### src/rtl/usr_wide.sv
// usr_wide: parametrised universal shift register with a counted multi-step
// shift engine (GO/BUSY/DONE handshake).
// Bit 0 is the MSB (left end), bit WIDTH-1 the LSB, so Q is declared [0:WIDTH-1].
// A right shift (S0in) moves data toward higher indices; a left shift (SLin)
// moves it toward lower indices.
// Optional feature macro: USR_WIDE_ROTATE_EN adds the ROT input. With ROT=1
// the shift is a rotate and the serial inputs are ignored.
module usr_wide #(
  parameter int WIDTH = 36,
  parameter int CW    = $clog2(WIDTH + 1)
) (
  input  logic             CLK,
  input  logic             RESET_N,
`ifdef USR_WIDE_ROTATE_EN
  input  logic             ROT,
`endif
  input  logic [1:0]       SEL,
  input  logic [0:WIDTH-1] D,
  input  logic             S0,
  input  logic             SL,
  input  logic [CW-1:0]    CNT,
  input  logic             GO,
  output logic [0:WIDTH-1] Q,
  output logic             BUSY,
  output logic             DONE,
  output logic             SO0,
  output logic             SOL
);

  localparam logic [1:0] SEL_LOAD = 2'b00;
  localparam logic [1:0] SEL_S0IN = 2'b01;
  localparam logic [1:0] SEL_SLIN = 2'b10;
  localparam logic [1:0] SEL_HOLD = 2'b11;

  logic [0:WIDTH-1] q_reg, q_next;
  logic [0:WIDTH-1] shr_vec, shl_vec;
  logic             busy_reg, busy_next;
  logic             done_reg, done_next;
  logic [CW-1:0]    count_reg, count_next;
  logic [1:0]       mode_reg, mode_next;
  logic             rot_eff;
  logic             in_right, in_left;

`ifdef USR_WIDE_ROTATE_EN
  logic rot_reg;

  // A counted operation uses the ROT value captured with GO; idle steps use it live.
  assign rot_eff = busy_reg ? rot_reg : ROT;

  // Capture ROT whenever a GO is sampled while idle; held for the whole operation.
  always_ff @(posedge CLK or negedge RESET_N) begin
    if (!RESET_N) begin
      rot_reg <= 1'b0;
    end else if (!busy_reg && GO) begin
      rot_reg <= ROT;
    end
  end
`else
  assign rot_eff = 1'b0;
`endif

  // Bit entering at each end: the serial input, or the opposite end when rotating.
  assign in_right = rot_eff ? q_reg[WIDTH-1] : S0;
  assign in_left  = rot_eff ? q_reg[0]       : SL;

  // One-step shifted images of the register, built per bit.
  genvar gi;
  generate
    for (gi = 0; gi < WIDTH; gi++) begin : g_shift
      if (gi == 0) begin : g_first
        assign shr_vec[gi] = in_right;
      end else begin : g_rest_r
        assign shr_vec[gi] = q_reg[gi-1];
      end
      if (gi == WIDTH - 1) begin : g_last
        assign shl_vec[gi] = in_left;
      end else begin : g_rest_l
        assign shl_vec[gi] = q_reg[gi+1];
      end
    end
  endgenerate

  // Next-state logic: a counted shift in progress takes priority over all inputs.
  always_comb begin
    q_next     = q_reg;
    busy_next  = busy_reg;
    done_next  = 1'b0;
    count_next = count_reg;
    mode_next  = mode_reg;
    if (busy_reg) begin
      q_next     = (mode_reg == SEL_S0IN) ? shr_vec : shl_vec;
      count_next = count_reg - CW'(1);
      if (count_reg == CW'(1)) begin
        busy_next = 1'b0;
        done_next = 1'b1;
        mode_next = SEL_HOLD;
      end
    end else begin
      case (SEL)
        SEL_LOAD: q_next = D;
        SEL_S0IN, SEL_SLIN: begin
          if (GO) begin
            // GO edge: only arm the engine; the first step happens next edge.
            if (CNT != '0) begin
              busy_next  = 1'b1;
              count_next = CNT;
              mode_next  = SEL;
            end else begin
              done_next = 1'b1;
            end
          end else begin
            q_next = (SEL == SEL_S0IN) ? shr_vec : shl_vec;
          end
        end
        default: q_next = q_reg;
      endcase
    end
  end

  // State registers; reset takes effect immediately, even mid-shift.
  always_ff @(posedge CLK or negedge RESET_N) begin
    if (!RESET_N) begin
      q_reg     <= '0;
      busy_reg  <= 1'b0;
      done_reg  <= 1'b0;
      count_reg <= '0;
      mode_reg  <= SEL_HOLD;
    end else begin
      q_reg     <= q_next;
      busy_reg  <= busy_next;
      done_reg  <= done_next;
      count_reg <= count_next;
      mode_reg  <= mode_next;
    end
  end

  assign Q    = q_reg;
  assign BUSY = busy_reg;
  assign DONE = done_reg;
  assign SO0  = q_reg[0];
  assign SOL  = q_reg[WIDTH-1];

endmodule

### config.mk
export PLATFORM = ihp-sg13g2
export DESIGN_NAME = usr_wide
export DESIGN_NICKNAME = d
export VERILOG_FILES = /design/src/rtl/usr_wide.sv
export SDC_FILE = /design/constraint.sdc
export NUM_CORES = 1
export LEC_CHECK = 0
export BUFFER_PORTS_ARGS = -buffer_cell sg13g2_buf_2
export CORE_AREA = 18 18 130 133
export CTS_BUF_LIST = sg13g2_buf_16
export CTS_CLUSTER_SIZE = 6
export DETAILED_ROUTE_END_ITERATION = 6
export DIE_AREA = 0 0 148 151
export GPL_TIMING_DRIVEN = 0
export PLACE_DENSITY = 0.89
export REMOVE_ABC_BUFFERS = 1
export SYNTH_ARGS = -nofsm -noshare
export SYNTH_HDL_FRONTEND = slang
export SYNTH_SLANG_ARGS = --single-unit
### constraint.sdc
create_clock -name CLK -period 2.52 [get_ports CLK]
set_clock_uncertainty 0.2 [all_clocks]
set_input_delay 0.252 -clock CLK [delete_from_list [all_inputs] [get_ports CLK]]
set_output_delay 0.252 -clock CLK [all_outputs]
set_load 0.01 [all_outputs]
==> impl_metrics.toml, run 1 <==
[status]
status = "finished, final reports clean"

[final_layout]
syn_to_final_growth_pct = 17.7
final_nets = 555
design_area_um2 = 7930
drive_gt1_frac = 0.198
num_antenna_cells = 0
largest_reg_flops = 36
stdcell_count = 506

[power]
power_frac_clock = 0.197
comb_power_share = 0.357
p_per_area_nw_per_um2 = 485
leakage_nw = 348
finalPower_mw = 3.84
p_int_mw = 2.73
pwr-share-seq = 0.447
p_switching_mw = 1.12
vdd_drop_max_mv = 8.63
p_sw_frac = 0.291

[hold_path]
min_path_type = "flop to flop"
min_from = "count_reg[0]$_DFFE_PN0P_"
min_to = "count_reg[0]$_DFFE_PN0P_"
whs_path_depth = 1

[synthesis]
syn_area_um2 = 6740
ys_ff_latch = 46
yosys.cell_types.count = 24
ys_top_cells_by_count = "mux2_1, nand2_1, dfrbpq_1"
synth_top_area_share = 0.393
syn_inst = 388
synth_warnings = 1
synth_ff_type = "dfrbpq_1"
synth_top_area_cell = "mux2_1"
syn_avg_cell_area_um2 = 17.4
synth.most_common_cell = "mux2_1"
synth_area_leaders = "mux2_1, dfrbpq_1, nand2_1, a22oi_1, buf_4"
ys_seq_area_frac = 0.335

[drt]
num_vias = 3283
drtIter0Drc = 361
drt-metal2-wl_um = 7920
first_pass_iters = 6
wirelength_um = 15200
drc = 0
routedWlPerCell_um = 30.1
wl_metal3_um = 6520
vias_per_cell = 6.49
drtAntennaViolNets = 0
dr_wl_metal4_um = 767

[worst_setup_path]
cp-end-kind = "flop"
ff2ff_path_depth = 9
crit_chain = "buf_2, buf_1, buf_1, buf_1, o21ai_1, a21oi_1, buf_1, buf_1, a22oi_1, nand2_1"
start_kind = "primary input"
worst-path-max-fanout = 8
rr_startpoint = "BUSY$_DFF_PN0_"
path_class = "primary input to flop"
critPathMostFrequentCell = "buf_1"
cpMaxStageDelayCell = "buf_1"
crit_required_ns = 2.36
worstPathArrival_ns = 1.88
rr_endpoint = "Q[30]$_DFFE_PN0P_"
r2r_setup_slack_ns = 0.75
max_stage_delay_ns = 0.26

[clocking]
cts_hold_buf = 0
cts_tree = "built"
cts_buffers = 9
cts_buffer_depth = 2
cts_resized = 0
clk_pin_slew_worst_paths_ns = 0.02
cts_sinks = 46
cts-root-buf = "buf_16"
clk_latency_ns = 0.16
postCtsSetupRepairBufs = 0
htreeDepth = 3

[global_routing]
grt_usage = 0.0944
grt_overflow = 0
grt_first_pass_wirelength_um = 23400
grt_pass1_vias = 3324
grt_antenna_before_repair = 0
grt_max_degree = 9

[die]
nWellTaps = 0
dieArea_um2 = 22300
start_util = 0.533
dieWidth_um = 148
core_area_um2 = 12600
pin_count = 89
die_y_um = 151
num_rows = 30

[place]
dp_hpwl_um = 11700
pre_cts_slack_ns = 0.314
dp_cells = 495
gp_congestion = 0.517
place_area_um2 = 7510
io_buffers = 88

[sta]
rsz0062_at_grt = "false"
whs_ns = 0.104
finalHoldViolCount = 0
worst_pin_slew_ns = 0.277
fanout_violations = 0
fin_crit_ns = 2.04
maxSlewViolCount = 0
timing.final.crit_share = 0.811
setup_ws_ns = 0.476
setup-violations-final = 0
clock.fmax_ghz = 0.489
slew_headroom = 0.889

[flow_run]
maxCapViolCount = 0
-- power by group through the flow --
stage | Clock [mW] | Combinational (mW) | Sequential, mW
2_1_floorplan | 0 | 0.868 | 1.71
3_3_place_gp | 0 | 1.27 | 1.73
3_5_place_dp | 0 | 1.36 | 1.72
4_1_cts | 0.764 | 1.38 | 1.71
5_1_grt | 0.792 | 1.51 | 1.76
6_report | 0.757 | 1.37 | 1.72
-- how the worst max path moves through the flow --
stage / to / start
floorplan: Q[0]$_DFFE_PN0P_ / BUSY$_DFF_PN0_
global placement: Q[30]$_DFFE_PN0P_ / SEL[1]
detailed placement: Q[26]$_DFFE_PN0P_ / SEL[1]
CTS: Q[30]$_DFFE_PN0P_ / SEL[1]
global route: Q[27]$_DFFE_PN0P_ / SEL[1]
finish: Q[30]$_DFFE_PN0P_ / SEL[1]
-- cell type report --
class / instances / area, um^2
Clock buffer: 9 / 408
Timing Repair Buffer: 142 / 1190
Multi-Input combinational cell: 304 / 4050
Fill cell: 649 / 4700
Sequential cell: 46 / 2250
Inverter: 3 / 16.3
Clock inverter: 2 / 10.9
-- worst max-delay path: cells and delay by family --
family	cells	cell delay [ns]
buf+inv	6	1.19
compound gates	3	0.38
simple gates	1	0.05
-- through the flow --
step / setup TNS [ns] / utilization
2_1_floorplan: 0 / -
3_5_place_dp: 0 / 0.595
4_1_cts: 0 / 0.628
5_1_grt: 0 / 0.628
6_report: 0 / 0.628
3_3_place_gp: -18.71 / 0.564
-- layout by cell type, fill, tap and decap left out --
cell,synthesis,layout
mux2_1,146,146
buf_2,9,88
nand2_1,75,75
buf_1,11,54
dfrbpq_1,46,46
a22oi_1,36,36
o21ai_1,10,10
buf_16,0,9
nand2b_1,7,7
nor2_1,6,6
a21oi_1,6,6
inv_1,3,5
nor3_1,4,4
nor4_1,2,2
nor3_2,2,2
a21o_1,2,2
nor2b_1,2,2
and2_1,1,1
xnor2_1,1,1
or4_1,1,1
a221oi_1,1,1
and3_1,1,1
nor2b_2,1,1
-- routing by layer --
metal,vias up,global-route usage,part of all wire
Metal4,0,0.00299,0.050
Metal3,113,0.136,0.43
Metal2,1499,0.255,0.52
Metal1,1671,-,-
Metal5,-,0,0
-- kinds of logic (layout without fill, tap and decap cells) --
group                     count (synthesis)  after routing  share of synthesized area
AOI/OAI and AO/OA                        55             55                     0.0855
xor gates and xnor gates                  1              1                    0.00216
DFF                                      46             46                      0.335
buffers and inverters                    38            156                     0.0641
muxes                                   146            146                      0.393
and+or+nand+nor                         102            102                      0.120
Power figures use the tool's default switching activity.
==> run 2, diff against run 1 <==
--- a/config.mk
+++ b/config.mk
@@ -5,6 +5,7 @@
 export SDC_FILE = /design/constraint.sdc
 export NUM_CORES = 1
 export LEC_CHECK = 0
+export ABC_AREA = 1
 export BUFFER_PORTS_ARGS = -buffer_cell sg13g2_buf_2
 export CORE_AREA = 18 18 130 133
 export CTS_BUF_LIST = sg13g2_buf_16
==> constraint.sdc (replaced) <==
create_clock -name CLK -period 1.9 [get_ports CLK]
set_clock_uncertainty 0.2 [all_clocks]
set_input_delay 0.19 -clock CLK [delete_from_list [all_inputs] [get_ports CLK]]
set_output_delay 0.19 -clock CLK [all_outputs]
set_load 0.01 [all_outputs]
==> run 2 against run 1 <==
  * Worst hold slack worse by 0.064 ns
  * Sequential share of layout area down 0.43 points
  * Sequential power up 33%
  * Die area unchanged
  * Largest power group unchanged
==> impl_metrics.toml, run 2 <==
[drt]
routedWlPerCell_um = 25.4
drtAntennaViolNets = 0
first_pass_iters = 4
drc = 0
dr_wl_metal4_um = 1750
drtIter0Drc = 469
wirelength_um = 18300
vias_per_cell = 6.25
top_layer = "Metal5"
wl_metal3_um = 7700
drt-metal2-wl_um = 8830
num_vias = 4503

[sta]
timing.final.crit_share = 0.953
worst_pin_slew_ns = 0.270
setup-violations-final = 0
finalHoldViolCount = 0
rsz0062_at_grt = "false"
fanout_violations = 0
tns_ns = 0
clock.fmax_ghz = 0.553
maxSlewViolCount = 0
slew_headroom = 0.892
setup_ws_ns = 0.0901
fin_crit_ns = 1.81

[power]
comb_power_share = 0.403
finalPower_mw = 5.53
power_frac_clock = 0.182
pwr-share-seq = 0.414
p_per_area_nw_per_um2 = 687
p_int_mw = 3.68
leakage_nw = 333
p_sw_frac = 0.334
p_switching_mw = 1.85
vdd_drop_max_mv = 15.2

[synthesis]
synth_warnings = 1
synth_ff_type = "dfrbpq_1"
syn_area_um2 = 6730
synth_top_area_cell = "dfrbpq_1"
synth_area_leaders = "dfrbpq_1, nand2_1, a21oi_1, nand3_1, nor2_1"
ys_seq_area_frac = 0.335
ys_ff_latch = 46
synth.most_common_cell = "nand2_1"
synth_top_area_share = 0.335
syn_avg_cell_area_um2 = 11.2
ys_top_cells_by_count = "nand2_1, a21oi_1, inv_1"
yosys.cell_types.count = 23
syn_inst = 601

[clocking]
htreeDepth = 3
clk_latency_ns = 0.16
cts_buffers = 9
cts_hold_buf = 0
cts-root-buf = "buf_16"
cts_sinks = 46
cts_tree = "built"
clk_pin_slew_worst_paths_ns = 0.02
cts_buffer_depth = 2

[hold_path]
min_path_type = "primary input to flop"

[final_layout]
regArea_um2 = 2250
num_antenna_cells = 0
fill_cells = 693
drive_gt1_frac = 0.161
final_cell_mix = "nand2_1, a21oi_1, buf_2, inv_1, buf_1"
layout_commonest_cell = "nand2_1"
stdcell_count = 720
multiInputGateArea_um2 = 3760
final_nets = 769
syn_to_final_growth_pct = 19.6
fin_util = 0.638
largest_reg_flops = 36

[place]
dp_hpwl_um = 14100
dp_cells = 709
io_buffers = 88
gp_congestion = 0.526
pre_cts_slack_ns = -0.561

[die]
pin_count = 89
core_area_um2 = 12600
start_util = 0.533
die_y_um = 151
nWellTaps = 0
dieArea_um2 = 22300
dieWidth_um = 148
num_rows = 30

[flow_run]
maxCapViolCount = 0

[global_routing]
grt_antenna_before_repair = 0
grt_overflow = 0
grt_first_pass_wirelength_um = 28600
grt_pass1_vias = 4253
grt_max_degree = 9
grt_usage = 0.113

[worst_setup_path]
crit_required_ns = 1.73
crit_buf_inv = 8
worstPathArrival_ns = 1.64
crit_chain = "buf_1, buf_4, inv_2, buf_4, nand3_1, buf_4, buf_2, nand2_1, buf_4, buf_4, nor2b_1, a21oi_1"
cp-end-kind = "flop"
path_class = "flop to flop"
start_kind = "flop"
path_delay_family = "buffers and inverters"
worst-path-max-fanout = 8
max_stage_delay_ns = 0.16
critPathMostFrequentCell = "buf_4"
cpMaxStageDelayCell = "dfrbpq_1"

[status]
status = "finished, final reports clean"
## run 2: changes by cell type in the layout (fill, tap and decap cells not counted), moves of 4 or more
cell,delta
a21oi_1,+104
buf_2,+4
nor2b_1,+34
nor2_1,+39
nand2_1,+127
mux2_1,-146
nand2b_1,-5
buf_4,+9
nand3_1,+47
a22oi_1,-34
o21ai_1,-7
inv_1,+46
## run 2: metrics by stage
stage,hold WS (ns),area [um^2]
final,0.0398,8050
after global routing,0.0379,8050
after CTS,0.0268,8020
after detailed placement,0.0903,7560
after global placement,0.0850,7090
after floorplan,0.0866,6300
## run 2: worst min-delay path: stages
cell,delay (ns)
buf_2,0.06
a22oi_1,0.06
nand2_1,0.03
## run 2: routing by layer
metal | vias to the layer above | track usage
Metal5 | - | 0
Metal2 | 1977 | 0.301
Metal1 | 2188 | -
Metal4 | 12 | 0.00981
Metal3 | 326 | 0.162
## run 2: layout make-up
type                       instances  share of cell area
clock buffer                       9              0.0507
clock inverter                     2             0.00135
inverter                          51              0.0349
multi-input combinational        460               0.467
sequential                        46               0.280
timing repair buffer             152               0.166
## run 2: final timing paths
| kind | from | to | slack, ns | cells past startpoint |
|---|---|---|---|---|
| min in group asynchronous | RESET_N | Q[35]$_DFFE_PN0P_ | 0.19 | 2 |
| max in group asynchronous | RESET_N | DONE$_DFF_PN0_ | 0.72 | 4 |
| hold / removal | CNT[0] | count_reg[0]$_DFFE_PN0P_ | 0.04 | 3 |
| setup reg to reg | BUSY$_DFF_PN0_ | Q[30]$_DFFE_PN0P_ | 0.09 | 12 |
| hold reg to reg | Q[9]$_DFFE_PN0P_ | Q[9]$_DFFE_PN0P_ | 0.10 | 2 |
| setup / recovery | BUSY$_DFF_PN0_ | Q[30]$_DFFE_PN0P_ | 0.09 | 12 |
## run 2: timing repair
item,4_1_cts,5_1_grt
pin swaps,1,1
endpoints found under the setup margin,36,27
endpoints found under the hold margin,0,0
resized for setup,15,7
setup buffers,1,0
## run 2: cell families (layout without fill, tap and decap cells)
kind of cell / count (synthesis) / in the layout / share of synthesized area
AOI/OAI and AO/OA: 115 / 115 / 0.155
xor gates and xnor gates: 2 / 2 / 0.00431
buffers and inverters: 95 / 214 / 0.107
DFF: 46 / 46 / 0.335
and+or+nand+nor: 343 / 343 / 0.399
## run 2: power groups by stage
stage | logic (mW) | registers [mW] | clock network (mW)
after floorplan | 1.30 | 2.33 | 0
after global placement | 1.99 | 2.31 | 0
after detailed placement | 2.18 | 2.30 | 0
after CTS | 2.21 | 2.29 | 1.02
after global routing | 2.48 | 2.34 | 1.05
final | 2.23 | 2.29 | 1.01
